[config.mk]
export PLATFORM = ihp-sg13g2
export DESIGN_NAME = router_dest_reader
export DESIGN_NICKNAME = d
export VERILOG_FILES = /design/src/rtl/router_pkg.sv /design/src/rtl/router_parity_acc.sv /design/src/rtl/router_dest_reader.sv
export SDC_FILE = /design/constraint.sdc
export NUM_CORES = 1
export LEC_CHECK = 0
export ABC_AREA = 1
export BUFFER_PORTS_ARGS = -buffer_cell sg13g2_buf_2
export CORE_MARGIN = 20
export CORE_UTILIZATION = 35
export DETAILED_ROUTE_END_ITERATION = 7
export GPL_TIMING_DRIVEN = 0
export PLACE_DENSITY = 0.53
export SLEW_MARGIN = 5
export SYNTH_ARGS = -nofsm -noshare
export SYNTH_HDL_FRONTEND = slang
export SYNTH_SLANG_ARGS = --single-unit
export TNS_END_PERCENT = 50
[constraint.sdc]
create_clock -name clock -period 3.1 [get_ports clock]
set_input_delay 0.62 -clock clock [delete_from_list [all_inputs] [get_ports clock]]
set_output_delay 0.62 -clock clock [all_outputs]
set_load 0.05 [all_outputs]
[src/rtl/router_pkg.sv]
// Shared definitions for the router output-port reader: header layout, limits,
// default timing and the reader FSM state type.
package router_pkg;
  localparam int LEN_MSB        = 7;
  localparam int LEN_LSB        = 2;
  localparam int ADDR_MSB       = 1;
  localparam int MAX_PAYLOAD    = 63;
  localparam int DEF_READ_DELAY = 5;
  localparam int DEF_STALL_MAX  = 64;

  typedef enum logic [1:0] {
    IDLE = 2'd0,
    WAIT = 2'd1,
    READ = 2'd2,
    DONE = 2'd3
  } rd_state_e;
endpackage

[src/rtl/router_parity_acc.sv]
// Byte-wide running XOR; clear wins over enable.
module router_parity_acc (
  input  logic       clock,
  input  logic       resetn,
  input  logic       clr_i,
  input  logic       en_i,
  input  logic [7:0] data_i,
  output logic [7:0] result_o
);
  logic [7:0] acc_q;

  always_ff @(posedge clock) begin
    if (!resetn)     acc_q <= '0;
    else if (clr_i)  acc_q <= '0;
    else if (en_i)   acc_q <= acc_q ^ data_i;
  end

  assign result_o = acc_q;
endmodule

[src/rtl/router_dest_reader.sv]
// Drains one router output port: header, payload, parity; checks address and parity.
// state | meaning
// IDLE  | no packet; waits for vld_out
// WAIT  | settle delay before the first read strobe
// READ  | issuing reads and capturing header/payload/parity
// DONE  | one-cycle completion with status
module router_dest_reader
  import router_pkg::*;
#(
  parameter logic [1:0] PORT_ID    = 2'd0,
  parameter int         READ_DELAY = DEF_READ_DELAY,
  parameter int         STALL_MAX  = DEF_STALL_MAX
) (
  input  logic        clock,
  input  logic        resetn,
  input  logic        soft_reset,
  input  logic        vld_out,
  input  logic [7:0]  data_out,
  output logic        read_enb,
  output logic        byte_valid,
  output logic [7:0]  byte_data,
  output logic        pkt_done,
  output logic [5:0]  pkt_len,
  output logic        parity_err,
  output logic        addr_err,
  output logic        pkt_abort,
  output logic [15:0] pkt_count
);
  localparam int LEN_W   = $clog2(MAX_PAYLOAD + 1);
  localparam int IDX_W   = $clog2(MAX_PAYLOAD + 3);
  localparam int STALL_W = $clog2(STALL_MAX + 1);
  localparam logic [4:0]         DELAY_LOAD = 5'(READ_DELAY - 1);
  localparam logic [STALL_W-1:0] STALL_LAST = STALL_W'(STALL_MAX - 1);

  rd_state_e          state_q, state_d;
  logic [4:0]         delay_q, delay_d;
  logic [IDX_W-1:0]   issued_q, issued_d, cap_idx_q, cap_idx_d;
  logic               hdr_seen_q, hdr_seen_d;
  logic               cap_pend_q;
  logic [STALL_W-1:0] stall_q, stall_d;
  logic [LEN_W-1:0]   len_q, len_d;
  logic [1:0]         addr_q, addr_d;
  logic               byte_valid_q, byte_valid_d;
  logic [7:0]         byte_data_q, byte_data_d;
  logic               pkt_done_q, pkt_done_d;
  logic               parity_err_q, parity_err_d;
  logic               addr_err_q, addr_err_d;
  logic               pkt_abort_q, pkt_abort_d;
  logic [15:0]        pkt_count_q, pkt_count_d;

  logic [IDX_W-1:0]   total;
  logic               rd_issue, capture, is_hdr, is_parity, is_payload;
  logic               xor_clr, xor_en;
  logic [7:0]         xor_val;

  // Until the header lands the length is unknown, so only header + one more read may go out.
  assign total      = hdr_seen_q ? IDX_W'(len_q) + IDX_W'(2) : IDX_W'(2);
  assign read_enb   = (state_q == READ) && (issued_q < total) && !soft_reset;
  assign rd_issue   = read_enb && vld_out;
  assign capture    = (state_q == READ) && cap_pend_q;
  assign is_hdr     = capture && !hdr_seen_q;
  assign is_parity  = capture && hdr_seen_q && (cap_idx_q == IDX_W'(len_q) + IDX_W'(1));
  assign is_payload = capture && hdr_seen_q && !is_parity;
  assign xor_clr    = (state_q != READ);
  assign xor_en     = is_hdr || is_payload;

  router_parity_acc u_parity_acc (
    .clock    (clock),
    .resetn   (resetn),
    .clr_i    (xor_clr),
    .en_i     (xor_en),
    .data_i   (data_out),
    .result_o (xor_val)
  );

  always_comb begin
    state_d      = state_q;
    delay_d      = delay_q;
    issued_d     = issued_q;
    cap_idx_d    = cap_idx_q;
    hdr_seen_d   = hdr_seen_q;
    stall_d      = stall_q;
    len_d        = len_q;
    addr_d       = addr_q;
    byte_valid_d = 1'b0;
    byte_data_d  = byte_data_q;
    pkt_done_d   = 1'b0;
    parity_err_d = 1'b0;
    addr_err_d   = 1'b0;
    pkt_abort_d  = 1'b0;
    pkt_count_d  = pkt_count_q;

    if (state_q != READ) begin
      issued_d   = '0;
      cap_idx_d  = '0;
      hdr_seen_d = 1'b0;
      stall_d    = '0;
    end

    case (state_q)
      IDLE: begin
        if (vld_out && !soft_reset) begin
          if (READ_DELAY == 0) begin
            state_d = READ;
          end else begin
            state_d = WAIT;
            delay_d = DELAY_LOAD;
          end
        end
      end
      WAIT: begin
        if (soft_reset) begin
          state_d     = IDLE;
          pkt_abort_d = 1'b1;
        end else if (delay_q == 5'd0) begin
          state_d = READ;
        end else begin
          delay_d = delay_q - 1'b1;
        end
      end
      READ: begin
        if (rd_issue) begin
          issued_d = issued_q + 1'b1;
          stall_d  = '0;
        end else if (read_enb) begin
          stall_d = stall_q + 1'b1;
        end
        if (capture) cap_idx_d = cap_idx_q + 1'b1;
        if (is_hdr) begin
          len_d      = data_out[LEN_MSB:LEN_LSB];
          addr_d     = data_out[ADDR_MSB:0];
          hdr_seen_d = 1'b1;
        end
        if (is_payload) begin
          byte_valid_d = 1'b1;
          byte_data_d  = data_out;
        end
        if (soft_reset) begin
          state_d      = IDLE;
          pkt_abort_d  = 1'b1;
          byte_valid_d = 1'b0;
          byte_data_d  = byte_data_q;
        end else if (is_parity) begin
          state_d      = DONE;
          pkt_done_d   = 1'b1;
          parity_err_d = (xor_val != data_out);
          addr_err_d   = (addr_q != PORT_ID);
          pkt_count_d  = pkt_count_q + 16'd1;
        end else if (read_enb && !vld_out && (stall_q == STALL_LAST)) begin
          state_d     = IDLE;
          pkt_abort_d = 1'b1;
        end
      end
      DONE: state_d = IDLE;
      default: state_d = IDLE;
    endcase
  end

  always_ff @(posedge clock) begin
    if (!resetn) begin
      state_q      <= IDLE;
      delay_q      <= '0;
      issued_q     <= '0;
      cap_idx_q    <= '0;
      hdr_seen_q   <= 1'b0;
      cap_pend_q   <= 1'b0;
      stall_q      <= '0;
      len_q        <= '0;
      addr_q       <= '0;
      byte_valid_q <= 1'b0;
      byte_data_q  <= '0;
      pkt_done_q   <= 1'b0;
      parity_err_q <= 1'b0;
      addr_err_q   <= 1'b0;
      pkt_abort_q  <= 1'b0;
      pkt_count_q  <= '0;
    end else begin
      state_q      <= state_d;
      delay_q      <= delay_d;
      issued_q     <= issued_d;
      cap_idx_q    <= cap_idx_d;
      hdr_seen_q   <= hdr_seen_d;
      cap_pend_q   <= rd_issue;
      stall_q      <= stall_d;
      len_q        <= len_d;
      addr_q       <= addr_d;
      byte_valid_q <= byte_valid_d;
      byte_data_q  <= byte_data_d;
      pkt_done_q   <= pkt_done_d;
      parity_err_q <= parity_err_d;
      addr_err_q   <= addr_err_d;
      pkt_abort_q  <= pkt_abort_d;
      pkt_count_q  <= pkt_count_d;
    end
  end

  assign byte_valid = byte_valid_q;
  assign byte_data  = byte_data_q;
  assign pkt_done   = pkt_done_q;
  assign pkt_len    = len_q;
  assign parity_err = parity_err_q;
  assign addr_err   = addr_err_q;
  assign pkt_abort  = pkt_abort_q;
  assign pkt_count  = pkt_count_q;
endmodule

[ihp-sg13g2_excerpts/config.mk]
# From ihp-sg13g2/config.mk (excerpt)
# A value set with ?= is a default, which the design's own settings replace.
export DONT_USE_CELLS += \
sg13g2_lgcp_1 \
sg13g2_sighold \
sg13g2_slgcp_1 \
sg13g2_dfrbp_2
export IO_PLACER_V ?= Metal2
export IO_PLACER_H ?= Metal3
export MIN_ROUTING_LAYER    ?= Metal2
export MAX_ROUTING_LAYER    ?= Metal5
[ihp-sg13g2_excerpts/tech.lef]
# From ihp-sg13g2/lef/sg13g2_tech.lef (excerpt)
LAYER Metal2
  TYPE ROUTING ;
  DIRECTION VERTICAL ;
  PITCH 0.48 ;
  WIDTH 0.20 ;
END Metal2
LAYER Metal3
  TYPE ROUTING ;
  DIRECTION HORIZONTAL ;
  PITCH 0.42 ;
  WIDTH 0.20 ;
END Metal3
LAYER Metal4
  TYPE ROUTING ;
  DIRECTION VERTICAL ;
  PITCH 0.48 ;
  WIDTH 0.20 ;
END Metal4
LAYER Metal5
  TYPE ROUTING ;
  DIRECTION HORIZONTAL ;
  PITCH 0.42 ;
  WIDTH 0.20 ;
END Metal5
# From ihp-sg13g2/lef/sg13g2_stdcell.lef (excerpt)
SITE CoreSite
  CLASS CORE ;
  SIZE 0.48 BY 3.78 ;
END CoreSite
[ihp-sg13g2_excerpts/setRC.tcl]
# From ihp-sg13g2/setRC.tcl (excerpt)
# kohm/um and pF/um, for estimates until the routed wires are extracted.
set_layer_rc -layer Metal2 -resistance 2.53519E-03 -capacitance 1.69121E-04
set_layer_rc -layer Metal3 -resistance 1.54329E-03 -capacitance 1.82832E-04
set_layer_rc -layer Metal4 -resistance 6.31424E-04 -capacitance 1.66454E-04
set_layer_rc -layer Metal5 -resistance 6.84051E-04 -capacitance 8.57431E-05
set_wire_rc -signal -resistance 2.07259E-03 -capacitance 1.73072E-04
set_wire_rc -clock -resistance 2.48603E-03 -capacitance 1.44812E-04
[ihp-sg13g2_excerpts/cells.lib]
/* Excerpt of the cell library that the flow read, with its values unchanged. Cells: for some kinds
   of gate, the type with the most total area after synthesis of the first run. It also covers part
   of the worst setup path after layout of the first run. Delay tables are given for some arcs of
   that path, cut to the rows and columns near its slews and loads. Other cells, attributes and
   tables are omitted. */
/* ihp-sg13g2/lib/sg13g2_stdcell_typ_1p20V_25C.lib */
library (sg13g2_stdcell_typ_1p20V_25C) {
  delay_model : table_lookup;
  capacitive_load_unit (1,pf);
  leakage_power_unit : "1pW";
  time_unit : "1ns";
  voltage_unit : "1V";
  nom_temperature : 25;
  nom_voltage : 1.2;
  operating_conditions (sg13g2_stdcell_typ_1p20V_25C) {
    process : 1;
    temperature : 25;
    voltage : 1.2;
  }
  lu_table_template (TIMING_DELAY_7x7ds1) {
    variable_1 : input_net_transition;
    variable_2 : total_output_net_capacitance;
  }
  cell (sg13g2_a21oi_1) {
    area : 9.072;
    cell_leakage_power : 114.477;
    pin (Y) {
      direction : "output";
      function : "!((A1*A2)+B1)";
    }
    pin (A1) {
      direction : "input";
      capacitance : 0.00301392;
    }
    pin (A2) {
      direction : "input";
      capacitance : 0.00304949;
    }
    pin (B1) {
      direction : "input";
      capacitance : 0.00287829;
    }
  }
  cell (sg13g2_dfrbpq_1) {
    area : 48.9888;
    cell_leakage_power : 510.516;
    pin (Q) {
      direction : "output";
      function : "IQ";
      timing () {
        related_pin : "CLK";
        timing_sense : non_unate;
        timing_type : rising_edge;
        cell_rise (TIMING_DELAY_7x7ds1) {
          index_1 ("0.0186, 0.0966, 0.174");
          index_2 ("0.0234, 0.039");
          values ( \
            "0.221556, 0.264872", \
            "0.259702, 0.303134", \
            "0.28525, 0.328671" \
          );
        }
      }
    }
    pin (CLK) {
      direction : "input";
      capacitance : 0.00276968;
    }
    pin (D) {
      direction : "input";
      capacitance : 0.00141962;
    }
    pin (RESET_B) {
      direction : "input";
      capacitance : 0.00508666;
    }
    ff (IQ,IQN) {
      clear : "RESET_B'";
      clocked_on : "CLK";
      next_state : "D";
    }
  }
  cell (sg13g2_inv_1) {
    area : 5.4432;
    pin (Y) {
      direction : "output";
      function : "!(A)";
      timing () {
        related_pin : "A";
        timing_sense : negative_unate;
        timing_type : combinational;
        cell_fall (TIMING_DELAY_7x7ds1) {
          index_1 ("0.0966, 0.174");
          index_2 ("0.001, 0.0234");
          values ( \
            "0.0396842, 0.11785", \
            "0.0504068, 0.151895" \
          );
        }
      }
    }
    pin (A) {
      direction : "input";
      capacitance : 0.00286745;
    }
  }
  cell (sg13g2_nand2_1) {
    area : 7.2576;
    cell_leakage_power : 81.2456;
    pin (Y) {
      direction : "output";
      function : "!(A*B)";
    }
    pin (A) {
      direction : "input";
      capacitance : 0.00288593;
    }
    pin (B) {
      direction : "input";
      capacitance : 0.00297812;
    }
  }
  cell (sg13g2_nand2b_1) {
    area : 9.072;
    pin (Y) {
      direction : "output";
      function : "!(!A_N*B)";
      timing () {
        related_pin : "B";
        timing_sense : negative_unate;
        timing_type : combinational;
        cell_fall (TIMING_DELAY_7x7ds1) {
          index_1 ("0.174, 0.3294, 0.6408");
          index_2 ("0.001, 0.0234");
          values ( \
            "0.0754259, 0.198831", \
            "0.0940075, 0.24977", \
            "0.118875, 0.329258" \
          );
        }
      }
    }
    pin (A_N) {
      direction : "input";
      capacitance : 0.00224218;
    }
    pin (B) {
      direction : "input";
      capacitance : 0.00302537;
    }
  }
  cell (sg13g2_nor2_1) {
    area : 7.2576;
    cell_leakage_power : 82.9235;
    pin (Y) {
      direction : "output";
      function : "!(A+B)";
      timing () {
        related_pin : "A";
        timing_sense : negative_unate;
        timing_type : combinational;
        cell_fall (TIMING_DELAY_7x7ds1) {
          index_1 ("0.0186, 0.0966, 0.174");
          index_2 ("0.001, 0.0234, 0.039");
          values ( \
            "0.025147, 0.0766595, 0.111257", \
            "0.0514367, 0.123247, 0.160424", \
            "0.0665129, 0.158645, 0.202051" \
          );
        }
      }
    }
    pin (A) {
      direction : "input";
      capacitance : 0.00304068;
    }
    pin (B) {
      direction : "input";
      capacitance : 0.00291906;
    }
  }
}
# --- The excerpt's cells in the synthesized netlist of the first run ---
synth_cells_by_type:
  columns: ["cell_type", "count", "area_um2"]
  rows:
  - ["dfrbpq_1", 75, 3674.2]
  - ["a21oi_1", 54, 489.9]
  - ["nand2_1", 60, 435.5]
  - ["nor2_1", 56, 406.4]
  - ["inv_1", 65, 353.8]
  - ["nand2b_1", 7, 63.5]
  - ["types not in the excerpt (25)", 175, 1928.7]
  - ["all cells", 492, 7351.9]

# --- Slew, load and delay along the final worst setup path of the first run ---
# Extracted parasitics: loads include the wires, and delays are computed at the effective capacitance, not at the whole load.
layout_launch:
  path_kind: "reg2out"
  launch_clk_at_ns: 0.2927
layout_path_arcs:
  columns: ["cell_type", "arc", "edge_in_out", "wire_delay_in_ns", "input_slew_ns", "fanout", "load_pF", "cell_delay_ns", "t_out_ns"]
  rows:
  - ["dfrbpq_1", "CLK -> Q", "rise -> rise", 0.0000, 0.0274, 5, 0.0320, 0.2495, 0.5422]
  - ["inv_1", "A -> Y", "rise -> fall", 0.0007, 0.1355, 3, 0.0181, 0.1135, 0.6564]
  - ["nor4_2", "C -> Y", "fall -> rise", 0.0002, 0.0886, 4, 0.0218, 0.2382, 0.8948]
  - ["nand2b_1", "B -> Y", "rise -> fall", 0.0005, 0.2356, 2, 0.0120, 0.1495, 1.0448]
  - ["nor2_1", "B -> Y", "fall -> rise", 0.0002, 0.1053, 1, 0.0036, 0.0768, 1.1218]
  - ["nor2_1", "A -> Y", "rise -> fall", 0.0000, 0.0632, 1, 0.0059, 0.0539, 1.1758]
  - ["nand2_2", "B -> Y", "fall -> rise", 0.0000, 0.0362, 2, 0.0112, 0.0456, 1.2214]
  - ["nand2_2", "A -> Y", "rise -> fall", 0.0001, 0.0378, 6, 0.0271, 0.0929, 1.3144]
  - ["inv_1", "A -> Y", "fall -> rise", 0.0004, 0.0984, 2, 0.0098, 0.0744, 1.3893]
  - ["buf_2", "A -> X", "rise -> rise", 0.0001, 0.0600, 1, 0.0524, 0.1540, 1.5434]
layout_path_end:
  arrival_ns: 1.5442
  t_required_ns: 2.4800
  slack_ns: 0.9358

==> results.env, run 1 <==
DRV.MAX_CAP_VIOLATION_COUNT=0
POST_ROUTE_CELLS_DRIVE_ABOVE_1_SHARE_PCT=15.3
INTERNAL-POWER_mW=2.17
ANT_NETS=0
FIRST_GLOBAL_VIAS=3559
NET-SWITCHING-POWER_mW=0.449
CTS_BUFFERS=17
WORST_PIN_SLEW_PS=271
DESIGN.DIE.AREA_SQ_MM=0.0342
MEAN_INSTANCE_SIZE_IN_THE_SYNTHESIZED_NETLIST_SQ_UM=14.9
ENDPOINT='read_enb'
WORST_HOLD_PATH_TYPE='reg -> reg'
CRITICALPATHCATEGORY='reg -> out'
CRITICAL_PATH.SLOWEST_CELL='sg13g2_dfrbpq_1'
SETUP.WORST_PATH.START_CLASS='register'
SETUP.WORST_PATH.START='pkt_len[4]$_SDFFE_PN0P_'
CTS_RESIZED=0
FINALMAXSLEWVIOLATIONS=0
FIN_SKEW_PS=3.50
PATH_DELAY_FAMILY='simple AND/OR/NAND/NOR gates'
FIRST_PASS_GRT_WIRE_LENGTH_UM=22000
POWER_PER_CELL_AREA_mW_PER_MM2=285
CP_MAX_FO=6
TAPCELL.INSERTED=0
VIAS_PER_CELL=5.24
DRTITER0DRC=118
R2R_START='pkt_len[4]$_SDFFE_PN0P_'
TIMING.SLEW.HEADROOM_PCT=89.2
VIAS=3388
NETS=656
HTREE_LEVELS=4
CLOCK_TREE.ROOT_CELL='sg13g2_buf_8'
CTS.PATH.MAX_BUFFERS=2
REG2REG_TO='u_parity_acc.result_o[4]$_SDFFE_PP0P_'
WORST-PATH-STAGES=9
POST_SYNTH_INST_COUNT=492
RSZ0062_AT_GRT='no'
DRT-PASS1-ITER-COUNT=4
CTSHOLDBUFFERS=0
WL_PER_CELL_UM=21.3
INSERTION_DELAY_TO_THE_LATER_SINK_OF_THE_WORST_SKEW_PAIR_PS=290
DP_HPWL_UM=10900
CRIT_PATH_CELL_TRACE='inv_1, nor4_2, nand2b_1, nor2_1, nor2_1, nand2_2, nand2_2, inv_1, buf_2'
CLOCK-SINKS=75
YOSYSSEQAREASHARE_PCT=50.0
FIN_WORST_HOLD_SLACK_PS=272
SETUP_VIOL_COUNT_FINAL=0
NETLIST_AREA_SQ_MM=0.00735
NETSWITCHINGFRACTION_PCT=17.2
LEAKAGEPOWER_nW=730
CTS_TREE='done'
IO_PINS=48
MIN-DELAY-START='delay_q[4]$_SDFFE_PN0P_'
REQUIRED_PS=2480
FINAL-HOLD-VIOLATION-COUNT=0
YS_TYPES=31
MAX_STAGE_DELAY_PS=250
PORTBUFFERS=46
DIE_X_UM=185
POSTSYNTHREGISTERBITS=75
ANTENNA_CELLS_INSERTED=0
SETUP_TOTAL_NEGATIVE_SLACK_PS=0
WORST_SETUP_HOLD_PATH_CLK_SLEW_PS=30
VIOLATIONS_IN_THE_FINAL_REPORTS='max-fanout violations'
GP_CONGESTION=0.463
TIMING.FINAL.CRIT_SHARE_PCT=69.8
DRC=0
WORST_IR_DROP_VDD_V=0.00395
TIMING.FMAX_MHz=462
FINALPOWER_mW=2.62
WORST_EP_ARRIVAL_PS=1540
GRT_ANTENNA_BEFORE_REPAIR=0
SHARE_CLK_OF_TOTAL_POWER_PCT=42.0
ROUTE.FINAL.WIRE_LENGTH_UM=13800
PINS_OVER_THEIR_FANOUT_LIMIT=1
EFFECTIVE_UTILIZATION_AT_FLOORPLAN_PCT=36.4
DIE-HEIGHT_UM=185
OUTCOME='complete, but fails checks'
R2R.WORST_PATH.CELLS=14
OVERFLOW=0
COMBPWRFRAC_PCT=6.3
FP-ROW-COUNT=37
PRE_CTS_SLACK_PS=1020
LAYOUT.CELLS.MOST_COMMON_LIST='sg13g2_dfrbpq_1, sg13g2_tiehi, sg13g2_inv_1'
FRACTION_OF_POWER_CONSUMED_BY_SEQUENTIAL_LOGIC_PCT=51.7
GRTUSAGETOTAL_PCT=5.74
CTS_SETUP_BUFFERS=0
PERIOD_MINUS_SLACK_PS=2160
PLACEABLECOREAREA_SQ_MM=0.0202
POSTLAYOUTSETUPSLACKWORST_PS=936
YOSYS_WARNINGS=1
WORST_SETUP_PATH_END_KIND='primary output'
TIMING.CRITICAL_PATH.BUF_INV=3
MAXIMUM_NUMBER_OF_PINS_ON_ONE_NET_BEFORE_GLOBAL_ROUTE_REPAIR=17
TIMING.REG2REG.SETUP_SLACK_PS=1070
AREA.GROWTH.SYNTH_TO_FINAL_PCT=24.8
-- metal layers --
metal	up-vias	GRT usage (%)	wire length, um
Metal1	1888	-	-
Metal2	1457	13.8	7400
Metal3	43	9.62	6220
Metal4	0	0	187
Metal5	-	0	0
-- power groups by stage --
| stage | sequential (mW) | clock, mW | combinational [mW] |
|---|---|---|---|
| after floorplan | 1.36 | 0 | 0.113 |
| after detailed placement | 1.36 | 0 | 0.163 |
| after CTS | 1.35 | 1.13 | 0.165 |
| final | 1.35 | 1.10 | 0.165 |
| after global routing | 1.35 | 1.17 | 0.191 |
| after global placement | 1.36 | 0 | 0.158 |
-- metrics by stage --
stage,instance area (sq um),instances,utilization [%]
after floorplan,7890,566,-
after global placement,8310,612,41.1
after detailed placement,8400,625,41.6
after CTS,9180,647,45.4
after global routing,9180,647,45.4
final,9180,647,45.4
-- registers in the layout (all words and copies together) (netlist names) --
| signal | cells |
|---|---|
| state_q | 2 |
| pkt_len | 6 |
| pkt_abort | 1 |
| hdr_seen_q | 1 |
| issued_q | 7 |
| addr_q | 2 |
| stall_q | 7 |
| u_parity_acc.result_o | 8 |
| addr_err | 1 |
| cap_idx_q | 7 |
| cap_pend_q | 1 |
| byte_data | 8 |
| pkt_count | 16 |
| delay_q | 5 |
| pkt_done | 1 |
| byte_valid | 1 |
| parity_err | 1 |
-- layout make-up --
class,count,area (sq um)
clock inverters,5,27.2
fillers,1254,11000
inverters,66,365
repair buffers,59,512
tie cells,75,544
plain buffers,14,178
clock buffers,17,749
flip-flops and latches,75,3670
multi-input cells,336,3130
-- worst register-to-register path: cells and delay by family, from the launching register on --
| family | cells | stage delay [ps] |
|---|---|---|
| buffers and inverters | 3 | 400 |
| and+or+nand+nor | 9 | 1100 |
| DFF | 1 | 250 |
| AOI/OAI and AO/OA | 2 | 160 |
-- cell usage after synthesis (all sizes together) --
library cell,count,area share [%]
nor4,6,1.2
xor2,13,2.6
nand3,20,2.5
nand4,8,1.2
inv,66,5.0
and2,4,0.49
nor3,27,3.6
a21o,2,0.35
nand2,73,7.8
nor2b,11,1.7
tiehi,1,0.099
nand3b,2,0.35
buf,14,2.4
o21ai,33,4.1
xnor2,12,2.4
dfrbpq,75,50
and3,2,0.35
a22oi,1,0.15
a21oi,55,6.9
nand2b,7,0.86
nor2,60,6.1
-- worst min path at each step --
stage | slack, ps | end | depth (start not counted)
global placement | 270 | delay_q[4]$_SDFFE_PN0P_ | 2
finish | 270 | delay_q[4]$_SDFFE_PN0P_ | 2
global route | 290 | delay_q[4]$_SDFFE_PN0P_ | 2
CTS | 280 | delay_q[4]$_SDFFE_PN0P_ | 2
floorplan | 250 | delay_q[4]$_SDFFE_PN0P_ | 2
detailed placement | 270 | delay_q[4]$_SDFFE_PN0P_ | 2
-- kinds of logic (layout without fill, tap and decap cells) --
kind of cell / Yosys count / count (layout) / share of synthesized area (%)
AO/OA/AOI/OAI: 91 / 91 / 11.4
XOR/XNOR: 25 / 25 / 4.94
buffers and inverters: 80 / 161 / 7.38
flip-flops: 75 / 75 / 50.0
other: 1 / 75 / 0.0987
AND/OR/NAND/NOR: 220 / 220 / 26.2
Note: power is estimated with default switching activity, not from simulation.
==> inputs of run 2 (changes only) <==
==> constraint.sdc (replaced) <==
create_clock -name clock -period 2.08 [get_ports clock]
set_input_delay 0.416 -clock clock [delete_from_list [all_inputs] [get_ports clock]]
set_output_delay 0.416 -clock clock [all_outputs]
set_load 0.05 [all_outputs]
==> run 2 against run 1 <==
Compared with the run above:
- the run still ends with max-fanout violations unresolved
- combinational power up 50%
- sequential power up 50%
- die area unchanged
- sequential share of layout area down 0.23 points
- wire length up 0.22%
- worst hold slack about the same
- worst setup slack worse by 820 ps
- global-route usage unchanged
- utilization up 0.31 points
- cell count up 1.1%
- clock power up 49%
==> results.env, run 2 (same netlist as run 1, synthesis figures left out) <==
OUTCOME='complete, but fails checks'
TIMING.FMAX_MHz=509
HTREE_LEVELS=4
SETUP_VIOL_COUNT_FINAL=0
FP-ROW-COUNT=37
WL_PER_CELL_UM=21.2
VIAS=3406
GRT_ANTENNA_BEFORE_REPAIR=0
TIMING.FINAL.CRIT_SHARE_PCT=94.5
AREA.GROWTH.SYNTH_TO_FINAL_PCT=25.7
VIAS_PER_CELL=5.21
REGISTER_AREA_SQ_MM=0.00368
VIOLATIONS_IN_THE_FINAL_REPORTS='max-fanout violations'
MULTI_INPUT_GATE_AREA_IN_THE_FINAL_LAYOUT_SQ_MM=0.00313
GP_CONGESTION=0.463
ANTENNA_CELLS_INSERTED=0
FIN_SKEW_PS=3.00
EFFECTIVE_UTILIZATION_AT_FLOORPLAN_PCT=36.4
LAYOUT.CELLS.MOST_COMMON_LIST='sg13g2_tiehi, sg13g2_dfrbpq_1, sg13g2_inv_1'
FIRST_GLOBAL_VIAS=3559
MAX_STAGE_DELAY_PS=240
LEAKAGEPOWER_nW=726
DRC=0
SETUP.WORST_PATH.START_CLASS='register'
CP_MAX_FO=6
WORST_EP_ARRIVAL_PS=1550
CRIT_PATH_CELL_TRACE='inv_1, nor4_2, buf_1, nand2b_1, nor2_1, nor2_1, nand2_2, nand2_2, inv_1, buf_4'
COMBPWRFRAC_PCT=6.3
WORST_SETUP_PATH_END_KIND='primary output'
NET-SWITCHING-POWER_mW=0.669
INTERNAL-POWER_mW=3.23
DRTITER0DRC=134
CTSHOLDBUFFERS=0
POWER_PER_CELL_AREA_mW_PER_MM2=422
REQUIRED_PS=1660
CTS_TREE='done'
TIMING.SLEW.HEADROOM_PCT=89.0
POST_ROUTE_CELLS_DRIVE_ABOVE_1_SHARE_PCT=15.6
CLOCK-SINKS=75
CTS_BUFFERS=17
MOSTFREQUENTLAYOUTCELL='sg13g2_tiehi'
NETSWITCHINGFRACTION_PCT=17.2
WORST_SETUP_HOLD_PATH_CLK_SLEW_PS=30
FRACTION_OF_POWER_CONSUMED_BY_SEQUENTIAL_LOGIC_PCT=51.7
FINALPOWER_mW=3.90
TAPCELL.INSERTED=0
FINALMAXSLEWVIOLATIONS=0
CRITICAL_PATH.SLOWEST_CELL='sg13g2_nor4_2'
NETS=663
PLACEABLECOREAREA_SQ_MM=0.0202
WORST_PIN_SLEW_PS=276
FIRST_PASS_GRT_WIRE_LENGTH_UM=22000
PORTBUFFERS=46
IO_PINS=48
CTS.PATH.MAX_BUFFERS=2
WORST_HOLD_PATH_TYPE='reg -> reg'
OVERFLOW=0
DIE-HEIGHT_UM=185
WORST_IR_DROP_VDD_V=0.00657
PINS_OVER_THEIR_FANOUT_LIMIT=1
LARGEST_REGISTER_FF_COUNT=16
INSERTION_DELAY_TO_THE_LATER_SINK_OF_THE_WORST_SKEW_PAIR_PS=290
FINAL-HOLD-VIOLATION-COUNT=0
PERIOD_MINUS_SLACK_PS=1970
MAXIMUM_NUMBER_OF_PINS_ON_ONE_NET_BEFORE_GLOBAL_ROUTE_REPAIR=17
ROUTE.FINAL.WIRE_LENGTH_UM=13800
DESIGN.DIE.AREA_SQ_MM=0.0342
SHARE_CLK_OF_TOTAL_POWER_PCT=42.0
DRT-PASS1-ITER-COUNT=4
CLOCK_TREE.ROOT_CELL='sg13g2_buf_8'
ANT_NETS=0
DIE_X_UM=185
PLACE.DETAILED.INSTANCES=625
LAYOUTNONFILLERINSTCOUNT=654
CRITICALPATHCATEGORY='reg -> out'
DP_HPWL_UM=10900
FIN_WORST_HOLD_SLACK_PS=272
NFILLCELLS=1252
DRV.MAX_CAP_VIOLATION_COUNT=0
GRTUSAGETOTAL_PCT=5.74
POST-ROUTE-UTIL_PCT=45.7
[run 2: area by class of cell]
cell class / count / area share [%]
sequential: 75 / 39.8
clock buffer: 17 / 8.11
timing repair buffer: 66 / 6.17
tie: 75 / 5.89
buffer: 14 / 1.92
multi-input combinational: 336 / 33.9
clock inverter: 5 / 0.295
inverter: 66 / 3.95
[run 2: power by group through the flow]
| stage | logic, mW | clock network, mW | registers [mW] |
|---|---|---|---|
| after CTS | 0.246 | 1.68 | 2.01 |
| after floorplan | 0.169 | 0 | 2.03 |
| after global placement | 0.235 | 0 | 2.03 |
| after global routing | 0.286 | 1.74 | 2.02 |
| after detailed placement | 0.243 | 0 | 2.03 |
| final | 0.247 | 1.64 | 2.02 |
[run 2: metrics by stage]
| stage | TNS [ps] | instance area (sq um) | setup WS [ps] |
|---|---|---|---|
| floorplan | 0 | 7890 | 395 |
| global placement | 0 | 8310 | 215 |
| detailed placement | 0 | 8400 | 25.1 |
| CTS | 0 | 9180 | 2.31 |
| global route | -1.29 | 9240 | -1.29 |
| finish | 0 | 9240 | 115 |
[run 2: repair_timing]
| item | in CTS | in global routing |
|---|---|---|
| setup buffers | 0 | 7 |
| resized for setup | 0 | 4 |
| setup endpoints to repair | 0 | 16 |
[run 2: worst paths after layout]
path	from	end	slack, ps	depth (start not counted)
setup / recovery	pkt_len[3]$_SDFFE_PN0P_	read_enb	110	10
hold / removal	delay_q[4]$_SDFFE_PN0P_	delay_q[4]$_SDFFE_PN0P_	270	2
setup reg to reg	pkt_len[1]$_SDFFE_PN0P_	byte_data[7]$_SDFFE_PN0P_	190	16
hold reg to reg	delay_q[4]$_SDFFE_PN0P_	delay_q[4]$_SDFFE_PN0P_	270	2
[run 2: critical path, delay by kind of cell (launching register included)]
family                 cells  cell delay [ps]
and+or+nand+nor            6              600
buffers and inverters      4              450
DFF                        1              210
[run 2: routing by layer]
metal | global-route usage [%] | up-vias | wire (um) | part of all wire (%)
Metal5 | 0 | - | 0 | 0
Metal4 | 0 | 0 | 194 | 1.4
Metal3 | 9.62 | 40 | 6240 | 45
Metal2 | 13.8 | 1465 | 7400 | 53
Metal1 | - | 1901 | - | -
==> inputs of run 3 (changes only) <==
--- a/config.mk
+++ b/config.mk
@@ -8,10 +8,11 @@
 export ABC_AREA = 1
 export BUFFER_PORTS_ARGS = -buffer_cell sg13g2_buf_2
 export CORE_MARGIN = 20
-export CORE_UTILIZATION = 35
+export CORE_UTILIZATION = 59
+export CTS_CLUSTER_DIAMETER = 120
 export DETAILED_ROUTE_END_ITERATION = 7
 export GPL_TIMING_DRIVEN = 0
-export PLACE_DENSITY = 0.53
+export PLACE_DENSITY = 0.82
 export SLEW_MARGIN = 5
 export SYNTH_ARGS = -nofsm -noshare
 export SYNTH_HDL_FRONTEND = slang
==> run 3 against run 2 <==
Compared with the run above:
- the run still ends with max-fanout violations unresolved
- largest power group unchanged
- cell count up 0.15%
- clock skew up 2.9 ps
- critical path type unchanged
- utilization up 30 points
- sequential power about the same
- global-route usage up 2.4 points
==> results.env, run 3 (same netlist as run 1, synthesis figures left out) <==
LAYOUT.CELLS.MOST_COMMON_LIST='sg13g2_tiehi, sg13g2_dfrbpq_1, sg13g2_inv_1'
VIOLATIONS_IN_THE_FINAL_REPORTS='max-fanout violations'
MOSTFREQUENTLAYOUTCELL='sg13g2_tiehi'
FIRST_GLOBAL_VIAS=3543
MIN_PATH_CELLS=2
FINAL-HOLD-VIOLATION-COUNT=0
FIN_AREA_SQ_MM=0.00889
TIMING.FMAX_MHz=515
FP-ROW-COUNT=28
DRT-PASS1-ITER-COUNT=4
CTS_TREE='done'
CLOCK_TREE.ROOT_CELL='sg13g2_buf_4'
CRIT_PATH_CELL_TRACE='inv_1, nor4_2, buf_1, nand2b_1, nor2_1, nor2_1, nand2_2, nand2_2, inv_1, buf_4'
MAX_STAGE_DELAY_PS=250
REQUIRED_PS=1660
DP_HPWL_UM=10700
TIMING.REG2REG.SETUP_SLACK_PS=160
TIMING.SLEW.HEADROOM_PCT=89.6
WORST_PIN_SLEW_PS=260
GRT_ANTENNA_BEFORE_REPAIR=0
LEAKAGEPOWER_nW=225
AREA.GROWTH.SYNTH_TO_FINAL_PCT=21.0
LARGEST_REGISTER_FF_COUNT=16
OUTCOME='complete, but fails checks'
ROUTE.FINAL.WIRE_LENGTH_UM=13600
MAXIMUM_NUMBER_OF_PINS_ON_ONE_NET_BEFORE_GLOBAL_ROUTE_REPAIR=17
EFFECTIVE_UTILIZATION_AT_FLOORPLAN_PCT=62.4
PINS_OVER_THEIR_FANOUT_LIMIT=1
DIE_X_UM=152
PATH_DELAY_FAMILY='simple AND/OR/NAND/NOR gates'
R2R.WORST_PATH.CELLS=15
WL_PER_CELL_UM=20.8
HTREE_LEVELS=4
CTS.PATH.MAX_BUFFERS=2
SETUP.WORST_PATH.START_CLASS='register'
REG2REG_TO='u_parity_acc.result_o[4]$_SDFFE_PP0P_'
IO_PINS=48
WORST-PATH-STAGES=10
PORTBUFFERS=46
MIN-DELAY-START='delay_q[4]$_SDFFE_PN0P_'
CP_MAX_FO=5
GP_CONGESTION=0.506
DIE-HEIGHT_UM=152
WORST_IR_DROP_VDD_V=0.00376
POST_ROUTE_CELLS_DRIVE_ABOVE_1_SHARE_PCT=15.9
POWER_PER_CELL_AREA_mW_PER_MM2=363
WORST_SETUP_HOLD_PATH_CLK_SLEW_PS=30
MIN_TO='delay_q[4]$_SDFFE_PN0P_'
NETS=664
PLACE.DETAILED.INSTANCES=625
CRITICAL_PATH.SLOWEST_CELL='sg13g2_dfrbpq_1'
CTS_BUFFERS=17
PERIOD_MINUS_SLACK_PS=1940
ANT_NETS=0
VIAS_PER_CELL=5.52
CRITICALPATHCATEGORY='reg -> out'
TIMING.FINAL.CRIT_SHARE_PCT=93.4
GRTUSAGETOTAL_PCT=8.19
FIRST_PASS_GRT_WIRE_LENGTH_UM=21800
TIMING.CRITICAL_PATH.BUF_INV=4
WORST_EP_ARRIVAL_PS=1530
PLACEMENT.CELL_AREA_SQ_MM=0.00840
FINALMAXSLEWVIOLATIONS=0
DRTITER0DRC=208
WORST_SETUP_PATH_END_KIND='primary output'
FIN_SKEW_PS=5.90
VIAS=3616
PLACEABLECOREAREA_SQ_MM=0.0118
DRC=0
TAPCELL.INSERTED=0
CLOCK-SINKS=75
DESIGN.DIE.AREA_SQ_MM=0.0230
LAYOUTNONFILLERINSTCOUNT=655
SETUP_VIOL_COUNT_FINAL=0
OVERFLOW=0
ANTENNA_CELLS_INSERTED=0
DRV.MAX_CAP_VIOLATION_COUNT=0
R2R_START='pkt_len[2]$_SDFFE_PN0P_'
INSERTION_DELAY_TO_THE_LATER_SINK_OF_THE_WORST_SKEW_PAIR_PS=340
WORST_HOLD_PATH_TYPE='reg -> reg'
==> run 3: cell count changes in the layout (fill, tap and decap cells not counted) <==
cell             before  now
sg13g2_buf_4          4    5
sg13g2_buf_1         28   26
sg13g2_buf_16        17    1
sg13g2_buf_2         46   49
sg13g2_dfrbpq_2       2    1
sg13g2_buf_8          2   17
sg13g2_dfrbpq_1      73   74
==> run 3: metrics by stage <==
step / utilization, % / total power, mW / setup TNS [ps] / setup slack [ps] / hold WS (ps)
2_1_floorplan: - / 2.20 / 0 / 395 / 254
3_3_place_gp: 70.5 / 2.25 / 0 / 294 / 266
3_5_place_dp: 71.3 / 2.27 / 0 / 74.3 / 268
4_1_cts: 74.8 / 3.24 / 0 / 4.63 / 279
5_1_grt: 75.4 / 3.34 / -107 / -30.1 / 279
6_report: 75.4 / 3.23 / 0 / 138 / 275
==> run 3: what timing repair did <==
action | 4_1_cts | 5_1_grt
gates resized for setup | 0 | 5
hold buffers | 0 | 0
pin swaps | 1 | 3
endpoints found under the setup margin | 1 | 18
setup buffers | 0 | 8
==> run 3: worst register-to-register path, delay by kind of cell (launching register included) <==
family          cells  stage delay [ps]
simple gates        9              870
buf+inv             4              490
flops               1              250
compound gates      2              170
==> run 3: worst max path at each step <==
stage                                  startpoint                                    end
after global routing      pkt_len[4]$_SDFFE_PN0P_  u_parity_acc.result_o[4]$_SDFFE_PP0P_
final                     pkt_len[2]$_SDFFE_PN0P_                               read_enb
after floorplan           pkt_len[1]$_SDFFE_PN0P_                 issued_q[5]$_SDFF_PN0_
after global placement    pkt_len[2]$_SDFFE_PN0P_  u_parity_acc.result_o[4]$_SDFFE_PP0P_
after detailed placement  pkt_len[2]$_SDFFE_PN0P_  u_parity_acc.result_o[4]$_SDFFE_PP0P_
after CTS                 pkt_len[4]$_SDFFE_PN0P_  u_parity_acc.result_o[4]$_SDFFE_PP0P_
==> run 3: layout make-up <==
class,instances,area (sq um)
inverter,66,365
clock inverter,5,27.2
clock buffer,17,392
sequential,75,3680
fill,534,2890
buffer,14,178
multi-input combinational,336,3130
tie,75,544
timing repair buffer,67,582
==> run 3: power breakdown <==
group | internal [mW] | switching (mW) | total, mW
clock | 0.587 | 0.378 | 0.965
sequential | 2.00 | 0.0150 | 2.01
combinational | 0.0767 | 0.177 | 0.254
==> run 3: layer usage <==
metal,routed length (um),up-vias,share of wire (%),GRT usage [%]
Metal5,0,-,0,0
Metal4,603,0,4.4,0.375
Metal3,5310,115,39,11.2
Metal2,7690,1593,57,22.7
Metal1,-,1908,-,-
